File: src/rtl/fb_pkg.sv
// Shared constants and types for the 320x240x8 framebuffer arbiter.
// Geometry, bus widths and the clear sequencer state encoding.
package fb_pkg;

    localparam int FB_W      = 320;
    localparam int FB_H      = 240;
    localparam int FB_DEPTH  = FB_W * FB_H;
    localparam int FB_ADDR_W = 17;
    localparam int FB_DATA_W = 8;

    typedef enum logic [0:0] {
        CLR_IDLE = 1'b0,
        CLR_RUN  = 1'b1
    } clr_state_e;

endpackage

File: src/rtl/fb_clear_seq.sv
// Clear sequencer: walks every framebuffer address once per clr_start,
// advancing only on cycles the arbiter grants it the RAM.
module fb_clear_seq
    import fb_pkg::*;
#(
    parameter int ADDR_W = FB_ADDR_W,
    parameter int DEPTH  = FB_DEPTH
) (
    input  logic              clk,
    input  logic              reset,
    input  logic              start,
    input  logic              grant,
    output logic              req,
    output logic [ADDR_W-1:0] addr,
    output logic              busy
);

    localparam logic [0:0]        ST_IDLE   = CLR_IDLE;
    localparam logic [0:0]        ST_RUN    = CLR_RUN;
    localparam logic [ADDR_W-1:0] LAST_ADDR = ADDR_W'(DEPTH - 1);

    logic [0:0]        state_reg;
    logic [0:0]        state_next;
    logic [ADDR_W-1:0] cnt_reg;
    logic [ADDR_W-1:0] cnt_next;

    // start is only looked at in idle, so a pulse during the final grant is lost
    always_comb begin
        state_next = state_reg;
        cnt_next   = cnt_reg;
        case (state_reg)
            ST_IDLE: begin
                if (start) begin
                    state_next = ST_RUN;
                    cnt_next   = '0;
                end
            end
            default: begin
                if (grant) begin
                    if (cnt_reg == LAST_ADDR) begin
                        state_next = ST_IDLE;
                        cnt_next   = '0;
                    end else begin
                        cnt_next = cnt_reg + 1'b1;
                    end
                end
            end
        endcase
    end

    always_ff @(posedge clk or posedge reset) begin
        if (reset) begin
            state_reg <= ST_IDLE;
            cnt_reg   <= '0;
        end else begin
            state_reg <= state_next;
            cnt_reg   <= cnt_next;
        end
    end

    assign busy = (state_reg == ST_RUN);
    assign req  = busy;
    assign addr = cnt_reg;

endmodule

File: src/rtl/fb_arbiter.sv
// Single-port framebuffer arbiter: display reads, waterfall writes and the
// clear sequencer share one registered RAM command port.
module fb_arbiter
    import fb_pkg::*;
#(
    parameter int                DATA_W     = FB_DATA_W,
    parameter int                ADDR_W     = FB_ADDR_W,
    parameter int                DEPTH      = FB_DEPTH,
    parameter int                STARVE_MAX = 15,
    parameter logic [DATA_W-1:0] CLR_VALUE  = '0
) (
    input  logic              clk,
    input  logic              reset,
    input  logic              rd_valid,
    input  logic [ADDR_W-1:0] rd_addr,
    output logic              rd_ready,
    output logic              rd_data_valid,
    output logic [DATA_W-1:0] rd_data,
    input  logic              wr_valid,
    input  logic [ADDR_W-1:0] wr_addr,
    input  logic [DATA_W-1:0] wr_data,
    output logic              wr_ready,
    input  logic              clr_start,
    output logic              clr_busy,
    output logic [ADDR_W-1:0] ram_addr,
    output logic [DATA_W-1:0] ram_wdata,
    output logic              ram_we,
    input  logic [DATA_W-1:0] ram_rdata
);

    localparam int              SW         = (STARVE_MAX > 0) ? $clog2(STARVE_MAX + 1) : 1;
    localparam logic [SW-1:0]   STARVE_LIM = SW'(STARVE_MAX);
    localparam int              AW1        = ADDR_W + 1;
    localparam logic [AW1-1:0]  DEPTH_L    = AW1'(DEPTH);
    localparam int              RD_LAT     = 2;

    logic              grant_rd;
    logic              grant_wr;
    logic              grant_clr;
    logic              force_wr;
    logic              wr_in_range;

    logic              clr_req;
    logic [ADDR_W-1:0] clr_addr;

    logic [SW-1:0]     starve_reg;
    logic [SW-1:0]     starve_next;

    logic [ADDR_W-1:0] ram_addr_reg;
    logic [ADDR_W-1:0] ram_addr_next;
    logic [DATA_W-1:0] ram_wdata_reg;
    logic [DATA_W-1:0] ram_wdata_next;
    logic              ram_we_reg;
    logic              ram_we_next;

    logic [RD_LAT-1:0] rd_pipe_reg;
    logic [RD_LAT-1:0] rd_pipe_next;

    fb_clear_seq #(
        .ADDR_W (ADDR_W),
        .DEPTH  (DEPTH)
    ) u_clear_seq (
        .clk   (clk),
        .reset (reset),
        .start (clr_start),
        .grant (grant_clr),
        .req   (clr_req),
        .addr  (clr_addr),
        .busy  (clr_busy)
    );

    // Writer jumps ahead of the reader once it has waited STARVE_MAX cycles
    assign force_wr    = (STARVE_MAX != 0) && (starve_reg == STARVE_LIM);
    assign grant_rd    = rd_valid && !(force_wr && wr_valid);
    assign grant_wr    = wr_valid && (force_wr || !rd_valid);
    assign grant_clr   = clr_req && !rd_valid && !wr_valid;
    assign wr_in_range = ({1'b0, wr_addr} < DEPTH_L);

    assign rd_ready = grant_rd;
    assign wr_ready = grant_wr;

    always_comb begin
        starve_next = starve_reg;
        if (!wr_valid || grant_wr) begin
            starve_next = '0;
        end else if (starve_reg != STARVE_LIM) begin
            starve_next = starve_reg + 1'b1;
        end
    end

    // Out-of-range writes are still handshaken, just never reach the RAM
    always_comb begin
        ram_addr_next  = ram_addr_reg;
        ram_wdata_next = ram_wdata_reg;
        ram_we_next    = 1'b0;
        if (grant_rd) begin
            ram_addr_next = rd_addr;
        end else if (grant_wr) begin
            ram_addr_next  = wr_addr;
            ram_wdata_next = wr_data;
            ram_we_next    = wr_in_range;
        end else if (grant_clr) begin
            ram_addr_next  = clr_addr;
            ram_wdata_next = CLR_VALUE;
            ram_we_next    = 1'b1;
        end
    end

    // Command register stage plus the RAM's own read register give two cycles
    assign rd_pipe_next = {rd_pipe_reg[RD_LAT-2:0], grant_rd};

    always_ff @(posedge clk or posedge reset) begin
        if (reset) begin
            starve_reg    <= '0;
            ram_addr_reg  <= '0;
            ram_wdata_reg <= '0;
            ram_we_reg    <= 1'b0;
            rd_pipe_reg   <= '0;
        end else begin
            starve_reg    <= starve_next;
            ram_addr_reg  <= ram_addr_next;
            ram_wdata_reg <= ram_wdata_next;
            ram_we_reg    <= ram_we_next;
            rd_pipe_reg   <= rd_pipe_next;
        end
    end

    assign ram_addr      = ram_addr_reg;
    assign ram_wdata     = ram_wdata_reg;
    assign ram_we        = ram_we_reg;
    assign rd_data_valid = rd_pipe_reg[RD_LAT-1];
    assign rd_data       = rd_data_valid ? ram_rdata : '0;

endmodule

File: config.mk
export PLATFORM = asap7
export DESIGN_NAME = fb_arbiter
export DESIGN_NICKNAME = d
export VERILOG_FILES = /design/src/rtl/fb_pkg.sv /design/src/rtl/fb_clear_seq.sv /design/src/rtl/fb_arbiter.sv
export SDC_FILE = /design/constraint.sdc
export NUM_CORES = 1
export LEC_CHECK = 0
export BUFFER_PORTS_ARGS = -buffer_cell BUFx4_ASAP7_75t_R
export CAP_MARGIN = 20
export CORE_MARGIN = 2.5
export CORE_UTILIZATION = 40
export CORNER = TC
export DETAILED_ROUTE_END_ITERATION = 10
export GPL_TIMING_DRIVEN = 0
export PLACE_DENSITY = 0.65
export SKIP_CTS_REPAIR_TIMING = 1
export SYNTH_ARGS = -nofsm -noshare
export SYNTH_HDL_FRONTEND = slang
export SYNTH_HIERARCHICAL = 1
export SYNTH_MINIMUM_KEEP_SIZE = 0
export SYNTH_SLANG_ARGS = --single-unit
export TNS_END_PERCENT = 100
File: constraint.sdc
# times in ps, capacitances in fF
create_clock -name clk -period 1040 [get_ports clk]
set_input_delay 208 -clock clk [delete_from_list [all_inputs] [get_ports clk]]
set_output_delay 208 -clock clk [all_outputs]
set_load 2 [all_outputs]
# Word-level counts from Yosys, hierarchy flattened
# Index checks and enable logic that the tools add are counted.
# classes
n_reduce_logical	16
add_sub_neg	2
muxes	19
bitwise_logic	1
order_cmp	1
n_eq_ne	4
# op_table
operator	n
$mux W17	7
$mux W8	3
$add A17 B1 Y17 const B	1
$eq A17 B17 Y1 const B	1
$lt A17 B17 Y1 const B	1
$mux W4	2
$mux W1	7
$reduce_bool A2 Y1	3
$logic_and A1 B1 Y1	5
$add A4 B1 Y4 const B	1
$eq A4 B4 Y1 const B	1
$ne A4 B4 Y1 const B	1
$reduce_and A2 Y1	2
$logic_not A1 Y1	3
$reduce_bool A3 Y1	1
$logic_or A1 B1 Y1	2
$ne A2 B2 Y1 const B	1
$not A1 Y1	1
# word_totals
ff_bits	50
input_bits	55

# Logic depth before layout (Yosys ltp)
# Gate-level depths: netlist of run 1.
# logic_depth
ltp_word	6
ltp_mapped	10
ltp_nobuf	6

# By module
# Netlist of run 1, hierarchy kept.
# by_module_without_submodules
module	instances	seq_area_each_um2	area_each_um2	cells_each
fb_arbiter	1	12.131	26.157	182
fb_clear_seq	1	6.823	17.583	135

# Worst setup path after synthesis of run 1
# Ideal clock, no wire load.
# synth_timing
path_type	input-to-output
start	input wr_valid
end	output rd_ready
cell_stages	5
arrival_ps	333.5
slack_ps	498.5
t_required_ps	832.0
path_buffers	2
path_cell_list	BUFx4f -> INVx2 -> OAI21x1 -> INVx4 -> BUFx6f
# synth_via
elab_chain_cells	3
# synth_rtl
element	line_no	source
from (decl)	fb_arbiter.sv:19	input logic wr_valid,
$logic_and A1 B1 Y1	fb_arbiter.sv:74	assign grant_rd = rd_valid && !(force_wr && wr_valid);
$logic_not A1 Y1	fb_arbiter.sv:74	
$logic_and A1 B1 Y1	fb_arbiter.sv:74	
to (decl)	fb_arbiter.sv:16	output logic rd_ready,
# Every way passes these cells.

# Worst setup path in the final report of run 1
# Same ends and word-level chain as after synthesis.

==> results of run 1 <==
-- cells in the final DEF (no fill, tap or decap), types with 8 or more instances in the layout --
cell type / instances
OA211x2_ASAP7_75t_R: 9
TIEHIx1_ASAP7_75t_R: 50
AND3x1_ASAP7_75t_R: 18
OA21x2_ASAP7_75t_R: 25
AO222x2_ASAP7_75t_R: 16
INVx1_ASAP7_75t_R: 53
DFFASRHQNx1_ASAP7_75t_R: 50
OR3x1_ASAP7_75t_R: 10
BUFx2_ASAP7_75t_R: 17
OAI21x1_ASAP7_75t_R: 12
AO21x1_ASAP7_75t_R: 30
OR4x1_ASAP7_75t_R: 15
NOR2x1_ASAP7_75t_R: 9
BUFx4_ASAP7_75t_R: 90
AND2x2_ASAP7_75t_R: 12
OR2x2_ASAP7_75t_R: 8
-- cell type report --
cell class | instances | area share
tie | 50 | 0.0379
clock inverter | 2 | 0.00303
sequential | 50 | 0.328
inverter | 56 | 0.0442
clock buffer | 5 | 0.00631
tap | 74 | 0.0374
timing repair buffer | 90 | 0.159
buffer | 18 | 0.0288
multi-input combinational | 191 | 0.355
-- worst max-delay path: stages --
cell,delay (ps)
BUFx4f_ASAP7_75t_R,20
INVx2_ASAP7_75t_R,22
OAI21x1_ASAP7_75t_R,49
INVx4_ASAP7_75t_R,27
BUFx6f_ASAP7_75t_R,28
BUFx4_ASAP7_75t_R,29
-- metal layers --
metal  global-route usage  routed length [um]
M2                  0.134                 492
M3                  0.103                 506
M4                 0.0262                 124
M5                 0.0263                  77
M6                      0                   0
M7                      0                   0
-- power by group through the flow --
stage               sequential (W)  combinational (W)   clock, W
detailed placement       0.0000544          0.0000421          0
global placement         0.0000544          0.0000419          0
global route             0.0000533          0.0000441  0.0000269
floorplan                0.0000536          0.0000272          0
finish                   0.0000529          0.0000418  0.0000249
CTS                      0.0000529          0.0000422  0.0000254
-- stage by stage --
stage	std cells	total power (W)	worst slack (ps)	instance area [um^2]
2_1_floorplan	365	0.0000809	499	45.8
3_3_place_gp	529	0.0000963	444	57.2
3_5_place_dp	529	0.0000965	443	57.2
4_1_cts	536	0.000120	443	57.7
5_1_grt	536	0.000124	433	57.7
6_report	536	0.000119	442	57.7
-- kinds of logic (layout without fill, tap and decap cells) --
kind of cell / count (synthesis) / count (layout) / synth area share
buf+inv: 74 / 171 / 0.0963
flops: 50 / 50 / 0.433
xor+xnor: 1 / 1 / 0.00367
simple gates: 90 / 90 / 0.193
compound gates: 100 / 100 / 0.271
other cells: 2 / 50 / 0.00200
-- how the worst max path moves through the flow --
stage                   from  endpoint  slack, ps
finish              wr_valid  rd_ready        442
CTS                 wr_valid  rd_ready        443
global route        wr_valid  rd_ready        433
global placement    wr_valid  rd_ready        444
floorplan           wr_valid  rd_ready        499
detailed placement  wr_valid  rd_ready        443
==> impl_summary.md, run 1 <==
Run status
The run finished with clean final reports.

Global route
The via count of the first global-routing pass was 3,340. For this run, the total global-route usage over all layers was measured as 0.0587. After global routing the overflow that remains totals 0. The first-pass GRT wire length is around 1800 um. Entering global routing, the biggest net connects 33 pins.

Place
The final weighted congestion in routability-driven placement is 0.556. The half-perimeter wire length after placement is ~980 um. The number of input and output port buffers inserted is 90.

Final layout
Summing all multi-input logic gate instances after layout gives between 20 and 25 um^2. The area growth from synthesis to layout is 32.0%. Of the cells placed in the final design, the portion with a size suffix greater than 1 is 0.426. The number of diodes is 0. Summing all flip-flop and latch instances after layout gives 19.0 um^2. Counting the fill cells in the layout gives 592. The final cell utilization of the core is 0.557. The number of nets at the end of the flow is approximately 520.

Synth
The dominant cell by count in the synthesized netlist is INVx1_ASAP7_75t_R. A synthesized cell averages 0.138 um^2. By area the synthesized netlist is led by DFFASRHQNx1_ASAP7_75t_R 43%, AO222x2_ASAP7_75t_R 6.4%, AO21x1_ASAP7_75t_R 6.0%.

The flip-flop and latch count after synthesis is 50. The sequential-to-total area share from yosys stat is 0.433. For this run, asynchronously set or reset flops after synthesis account for 1.00. The most area-hungry cell type in the Yosys netlist is DFFASRHQNx1_ASAP7_75t_R. Yosys printed 33 warnings. The synthesized instance count is 317. The proportion of netlist area held by the largest area contributor is 0.433.

The number of distinct library cells after synthesis is 30. After synthesis, the most frequently instantiated cells are 53 x INVx1_ASAP7_75t_R, 50 x DFFASRHQNx1_ASAP7_75t_R, 30 x AO21x1_ASAP7_75t_R, 25 x OA21x2_ASAP7_75t_R, 18 x AND3x1_ASAP7_75t_R. The most common flop cell mapped by yosys is DFFASRHQNx1_ASAP7_75t_R. The synthesized netlist occupies a cell area of about 44 um^2.

CTS
The H-tree depth is 2. Counting the buffers created by CTS gives 5. The clock root buffer master is BUFx2_ASAP7_75t_R. The TritonCTS clock tree is built. The later-pin clock latency in the skew report is 59 ps. In this run the deepest clock path goes through 2 buffers. The clock sink count is 50. Clock-pin slew was measured on the worst setup and hold paths at 44 ps.

Pwr
The share of total power dissipated in combinational logic is 0.350. The share of total power dissipated in the clock network is 0.208. The internal portion of the total power is between 0.00007 and 0.00008 W. The switching power total is roughly 0.000043 W. IR analysis of the VDD net gives a maximum drop of around 0.85 mV. The switching part of the total is 0.360. The static leakage is 42.3 nW. Power spread over the standard cell area amounts to 2070 nW/um^2.

Of the total power, registers draw 0.442.

Setup path
The data required time at the worst endpoint is around 830 ps. The worst setup path is captured at an output pin. The worst setup path is launched from an input port. The endpoint of the worst-slack reg-to-reg timing path is u_clear_seq/addr[13]. Along the worst path, the maximum fanout reaches 11.

Across all register-to-register paths, the minimum setup slack is roughly 600 ps. The startpoint of the worst register-to-register path is u_clear_seq/busy. The worst setup path category is input port to output pin. The data arrival time at the worst-slack endpoint is 390 ps. The number of cell instances on the worst register-to-register path is 10.

Timing
The max-slew headroom at the worst pin is 0.123. Between clock sinks in the finished design, the worst skew comes to approximately 6.7 ps. Static timing analysis puts the maximum clock frequency at 1.67 GHz. At the pin with the least slew margin, the transition time is roughly 280 ps. Setup repair after global routing left no endpoint under its margin. The final critical delay including setup and external delays is ~600 ps. After routing, the total negative slack on setup checks comes to 0 ps. The number of failing setup endpoints in the final timing report is 0. Dividing the final minimum period by the clock period gives 0.575.

Hold timing on the final database bottoms out at a slack of approximately 45 ps. The final count of hold timing violations was 0. The final count of pins violating max slew is 0.

Floorplanning
The floorplan step defined a die boundary enclosing about 240 um^2. The total number of placement rows is 37. The starting density of the core is 0.422.

The overall die width is 15.5 um. The core footprint is 104 um^2. The count of pins on the block boundary is 93.

In this run the vertical extent of the chip is between 15 and 20 um.

Run
The total of max-cap violations is 0.

Min path
The path class of the tightest hold or removal check is register to register. Counting instances, the worst hold path has a depth of 1. The endpoint of the worst hold-timing path is rd_pipe_reg[1].

In this run the most critical hold path is launched from rd_pipe_reg[0].

Detailed routing
The routed wirelength normalized by instance count is between 2 and 2.5 um. The detailed router placed around 3,700 vias in this run. The first TritonRoute pass finished after 4 iterations. The final wirelength is 1200 um.

The detailed router finished its first iteration with 80 violations. The post-detailed-route count of antenna-violating nets is 0. The number of vias per cell after detailed routing is around 7. After detailed routing, the number of remaining DRC violations is 0.
No activity file was read; power rests on OpenSTA's default activity.
==> inputs of run 2 (changes only) <==
- PLACE_DENSITY: 0.65 -> 0.67
- clock period: 1040 -> 530 ps (I/O delays scaled with it)
==> impl_summary.md, run 2 (same netlist as run 1, synthesis figures left out) <==
Timing
The final clock skew is 7.63 ps. After layout, the minimum clock period comes to roughly 450 ps. The highest attainable clock frequency is 2.22 GHz. The sum of negative setup slack is 0 ps. The actual transition at the worst max-transition pin is 280 ps. The number of failing setup endpoints in the final timing report is 0. Setup repair after global routing left no endpoint under its margin. Final hold analysis gives a worst-case slack of 44.3 ps. Of the available clock period, the critical path in the final layout requires 0.848. The worst pin sits at a relative slew slack of 0.125. The final count of pins violating max slew came to 0. The final count of hold timing violations is 0.

Setup path
For the worst setup path, the data arrival time is ~340 ps. The worst setup path is captured at an output pin. The worst setup path category is register to output pin.

The register-to-register setup slack is between 80 and 90 ps. For the worst flop-to-flop path, the logic depth is 10. The worst-path maximum fanout is 11. STA classifies the critical path startpoint as a register. The worst register-to-register path ends at u_clear_seq/addr[11]. The startpoint of the worst register-to-register path is u_clear_seq/busy. STA puts the critical path data required time at 424 ps.

Global route
Across every metal layer, demand over resource in global routing totals 0.0576. The first-pass GRT wire length is around 1800 um. The largest net degree at the start of global routing is 33. The final global-route overflow total is 0. The via count of the first global-routing pass came to between 3,000 and 4,000.

Min path
The worst hold path terminates at rd_pipe_reg[1]. The worst hold path begins at rd_pipe_reg[0]. The worst hold path depth is 1. The class of the tightest hold or removal check is register to register.

Run
The total of max-cap violations is 0.

Detailed routing
The length of the first detailed-routing pass in iterations is 4. The sum of M4 wire segment lengths after detailed routing is about 110 um. Detailed routing inserted a total of approximately 3,600 vias. The number of vias per cell after detailed routing is between 6 and 7. The final wirelength is 1170 um. The detailed router put a total of between 400 and 500 um of wire on M2. The post-detailed-route count of antenna-violating nets is 0.

After detailed routing, the average wire length per cell comes to 2.18 um. In the routed design, unresolved DRC markers number 0. The number of violations reported at the end of detailed-routing iteration 0 is 78.

Detailed routing placed a total of 479 um of wire on M3.

Pwr
For this design the ratio of total power to cell area is around 4100 nW/um^2. Across the VDD grid, the largest voltage drop is around 1.6 mV. In this run the static leakage power is 42.3 nW.

Final layout
Summing all flip-flop and latch instances after layout gives approximately 19 um^2. The filler cell count is between 600 and 700. The top cell types in the final layout, fill and taps aside, are 90 x BUFx4_ASAP7_75t_R, 53 x INVx1_ASAP7_75t_R, 50 x DFFASRHQNx1_ASAP7_75t_R, 50 x TIEHIx1_ASAP7_75t_R, 30 x AO21x1_ASAP7_75t_R. The number of diodes is 0. In the final design database the tool counted roughly 520 nets.

The most frequent standard cell in the layout excluding fill and tap cells is BUFx4_ASAP7_75t_R. The multi-input combinational cells in the finished layout cover a total of between 20 and 25 um^2. In the final layout, the share of cells above drive strength 1 is 0.428. The area added between synthesis and finish is 32.1%.

Floorplanning
The floorplan step defined a core boundary enclosing between 100 and 150 um^2. After floorplanning, the core was divided into 37 placement rows. For this configuration, the core starts out at a cell density of 0.422. Measured along the y axis, the die boundary spans 15.5 um.

The count of pins on the block boundary is 93. The die area is about 240 um^2. The overall die width is 15.5 um.

CTS
The buffer levels on the longest clock path is 2. The H-tree was split into 2 levels. Clock tree synthesis found a total of 50 sinks. Counting the buffers created by CTS gives 5. The tree is rooted in a BUFx2_ASAP7_75t_R.

At the later pin of the worst-skew pair, clock insertion delay measures just over 60 ps. The TritonCTS clock tree is built. The clock-pin transition on the worst setup and hold timing paths is approximately 48 ps.

Place
The number of input and output port buffers inserted is 90. The congestion estimate from routability-driven global placement came to roughly 0.54. The half-perimeter wire length after placement is about 960 um.

Run status
The flow ran to the end, and the final reports show no timing, DRC or antenna violations.
==> run 2: changes by cell type in the layout (fill, tap and decap cells not counted) <==
cell | before | now
BUFx2_ASAP7_75t_R | 17 | 18
INVx3_ASAP7_75t_R | 0 | 1
INVx4_ASAP7_75t_R | 4 | 3
==> run 2: worst max-delay path, stage by stage, from the launching register on <==
cell,delay [ps]
DFFASRHQNx1_ASAP7_75t_R,87
OR4x2_ASAP7_75t_R,64
OAI21x1_ASAP7_75t_R,47
INVx4_ASAP7_75t_R,25
BUFx6f_ASAP7_75t_R,27
BUFx4_ASAP7_75t_R,29
==> run 2: where the power goes <==
part	total [W]	leakage, nW	switching [W]	internal (W)
Clock	0.0000500	0.588	0.0000367	0.0000133
Sequential	0.000104	8.23	0.00000971	0.0000938
Combinational	0.0000820	33.5	0.0000373	0.0000446
Total	0.000235	42.3	0.0000837	0.000152
==> run 2: final cells by class <==
| type | count | share of cell area |
|---|---|---|
| clock buffers | 6 | 0.00757 |
| clock inverters | 2 | 0.00278 |
| repair buffers | 90 | 0.159 |
| tie cells | 50 | 0.0379 |
| inverters | 56 | 0.0442 |
| plain buffers | 18 | 0.0288 |
| flip-flops and latches | 50 | 0.328 |
| multi-input cells | 191 | 0.355 |
| well taps | 74 | 0.0373 |
==> run 2: worst max-delay path by stage <==
| stage | startpoint | cells after the start | slack [ps] | end |
|---|---|---|---|---|
| after global routing | starve_reg[0] | 5 | 68 | rd_ready |
| after floorplan | rd_valid | 9 | 126 | u_clear_seq/addr[11] |
| after detailed placement | rd_valid | 9 | 96 | u_clear_seq/addr[11] |
| after global placement | rd_valid | 9 | 98 | u_clear_seq/addr[11] |
| after CTS | starve_reg[0] | 5 | 81 | rd_ready |
| final | starve_reg[0] | 5 | 80 | rd_ready |
==> run 2: metal layers <==
metal	global-route usage	vias up	part of all wire
M1	-	1359	-
M2	0.131	1977	0.40
M3	0.0969	222	0.41
M4	0.0230	60	0.092
M5	0.0346	0	0.092
M6	0	0	0
M7	0	-	0
==> run 2: per-stage QoR <==
| stage | util | setup WS, ps | cell area (um^2) | std cells | total power, W |
|---|---|---|---|---|---|
| 3_5_place_dp | 0.552 | 96.2 | 57.2 | 529 | 0.000189 |
| 5_1_grt | 0.558 | 68.2 | 57.8 | 537 | 0.000245 |
| 2_1_floorplan | - | 126 | 45.8 | 365 | 0.000159 |
| 6_report | 0.558 | 80.4 | 57.8 | 537 | 0.000235 |
| 4_1_cts | 0.558 | 81.4 | 57.8 | 537 | 0.000238 |
| 3_3_place_gp | 0.552 | 97.6 | 57.2 | 529 | 0.000189 |
==> inputs of run 3 (changes only) <==
- PLACE_DENSITY: 0.67 -> 0.65
- clock period: 530 -> 430 ps (I/O delays scaled with it)
==> impl_summary.md, run 3 (same netlist as run 1, synthesis figures left out) <==
Run status
The flow ran to the end, and the final reports show no timing, DRC or antenna violations.

Place
The instance area at placement is 57.2 um^2. The final weighted congestion in routability-driven placement is between 0.5 and 0.6. The number of input and output port buffers inserted is 90. Once detailed placement completed, the half-perimeter wirelength came to just under 1000 um.

Timing
Setup repair after global routing left no endpoint under its margin. The final critical delay including setup and external delays is between 400 and 500 ps. The final count of pins violating max slew is 0. The number of failing setup endpoints in the final timing report is 0.

Measured against its own limit, the worst slew margin works out to 0.126. The share of the cycle needed by the critical path after routing is 0.970. The final count of hold timing violations is 0. At the pin with the least slew margin, the transition time is ~280 ps. The clock arrives with around 6.8 ps of skew.

Based on the critical path, the design can be clocked at up to 2.40 GHz.

Pwr
VDD sags by at most slightly above 2 mV. The total power of the final layout is around 0.00029 W. The static leakage is about 42 nW. Dividing total power by cell area gives a power density of ~5000 nW/um^2.

Setup path
Walking the worst path, the cells encountered are OR4x2, AO21x1, BUFx6f, INVx4, BUFx6f, BUFx4. The endpoint type of the worst setup path is an output pin. STA puts the critical path data required time at roughly 340 ps. Along the worst path, the maximum fanout reaches 10.

The data arrival time at the worst-slack endpoint is roughly 330 ps. The number of cell instances on the worst register-to-register path is 9. The slowest stage of the critical path belongs to the cell DFFASRHQNx1_ASAP7_75t_R.

STA classifies the critical path startpoint as a register. The worst setup path category is register to output pin. The largest stage delay on the critical path is ~86 ps. The most numerous cell type found on the critical path is BUFx6f_ASAP7_75t_R.

Final layout
The number of nets at the end of the flow is 518. The final design instance area without fill is a little under 60 um^2. The number of diodes is 0. The library cell used most frequently in the layout, excluding fill and tap cells, is BUFx4_ASAP7_75t_R.

The library cells used most frequently in the layout, excluding fill and tap cells, are 90 x BUFx4_ASAP7_75t_R, 52 x INVx1_ASAP7_75t_R, 50 x DFFASRHQNx1_ASAP7_75t_R, 50 x TIEHIx1_ASAP7_75t_R, 30 x AO21x1_ASAP7_75t_R. Of the cells placed in the final design, the portion with a size suffix greater than 1 is 0.430. After filler insertion, the fill cell instance count of the layout stands at ~600. The area added between synthesis and finish is 32.2%.

Global route
The first-pass GRT wire length is 1830 um. The via count of the first global-routing pass is 3,340. Entering global routing, the biggest net connects 33 pins. Summed over all layers, the global routing overflow is 0. For this run, the total global-route usage over all layers was measured as 0.0587.

Detailed routing
The number of vias per cell after detailed routing is 6.76. Wire segments on M4 add up to 138 um in the final route. The total number of vias is ~3,600. The number of remaining DRC errors is 0. The number of violations reported at the end of detailed-routing iteration 0 is 85. In the final routing, the length of wire on M2 measures 478 um. In this run the remaining antenna-violating nets after routing total 0. The final wirelength is approximately 1200 um. The routed wirelength normalized by instance count is ~2.2 um. The length of the first detailed-routing pass in iterations is 4. Detailed routing placed a total of just over 500 um of wire on M3.

CTS
The buffer levels on the longest clock path is 2. The H-tree depth is 2. The number of buffers created by CTS is 5. At the later pin of the worst-skew pair, clock insertion delay measures between 50 and 60 ps. The clock root buffer master is BUFx2_ASAP7_75t_R.

The TritonCTS clock tree is built. The clock sink count is 50. After clock tree synthesis, the clock-pin slew on the worst setup and hold paths is ~45 ps.

Floorplanning
The initial utilization of the core area, before any placement, comes to 0.422. After floorplanning, the core was sized to cover between 100 and 150 um^2. The die covers approximately 240 um^2. 93 I/O pins were placed. The overall die width is between 15 and 20 um.

The die outline height is between 15 and 20 um. The total number of placement rows is 37.

Min path
The class of the tightest hold or removal check is input port to register. The worst hold path depth is 2.

Run
The total of max-cap violations is 0.
-- run 3: path summary, 6_finish.rpt --
| kind | startpoint | to | slack (ps) |
|---|---|---|---|
| min reg2reg | rd_pipe_reg[0] | rd_pipe_reg[1] | 45 |
| max in group asynchronous | reset | ram_addr[10] | 281 |
| max | starve_reg[0] | wr_ready | 13 |
| min in group asynchronous | reset | u_clear_seq/addr[14] | 64 |
| min | wr_valid | starve_reg[2] | 43 |
| max reg2reg | u_clear_seq/busy | u_clear_seq/addr[13] | 29 |
-- run 3: metal layers --
layer | track usage | vias to the layer above | part of all wire
M7 | 0 | - | 0
M6 | 0 | 0 | 0
M5 | 0.0263 | 0 | 0.064
M4 | 0.0262 | 44 | 0.11
M3 | 0.103 | 260 | 0.42
M2 | 0.134 | 1964 | 0.40
M1 | - | 1360 | -
-- run 3: critical path: cells and delay by family (launching register included) --
family	cells	cell delay, ps
AO/OA/AOI/OAI	1	30
AND/OR/NAND/NOR	1	64
buffers and inverters	4	89
flip-flops	1	86
-- run 3: report_power, final --
part / internal (W) / total (W) / switching [W]
logic: 0.0000552 / 0.000101 / 0.0000461
registers: 0.000116 / 0.000128 / 0.0000122
clock network: 0.0000143 / 0.0000599 / 0.0000455
-- run 3: through the flow --
step / TNS [ps] / hold slack (ps) / setup WS [ps] / utilization / std cells
after global routing: 0 / 37.7 / 0.752 / 0.558 / 537
after detailed placement: -7.48 / 48.5 / -3.89 / 0.552 / 529
after global placement: -4.46 / 47.6 / -2.25 / 0.552 / 529
final: 0 / 43.1 / 13.0 / 0.558 / 537
after CTS: -13.8 / 41.2 / -6.94 / 0.557 / 536
after floorplan: 0 / 46.6 / 27.7 / - / 365
-- run 3: cell type report --
cell class / instances / area [um^2] / share of cell area
Clock buffer: 5 / 0.365 / 0.00630
Tie cell: 50 / 2.19 / 0.0378
Buffer: 17 / 1.59 / 0.0275
Timing Repair Buffer: 92 / 9.36 / 0.162
Sequential cell: 50 / 19.0 / 0.328
Tap cell: 74 / 2.16 / 0.0373
Multi-Input combinational cell: 191 / 20.5 / 0.354
Clock inverter: 2 / 0.175 / 0.00302
Inverter: 56 / 2.57 / 0.0444
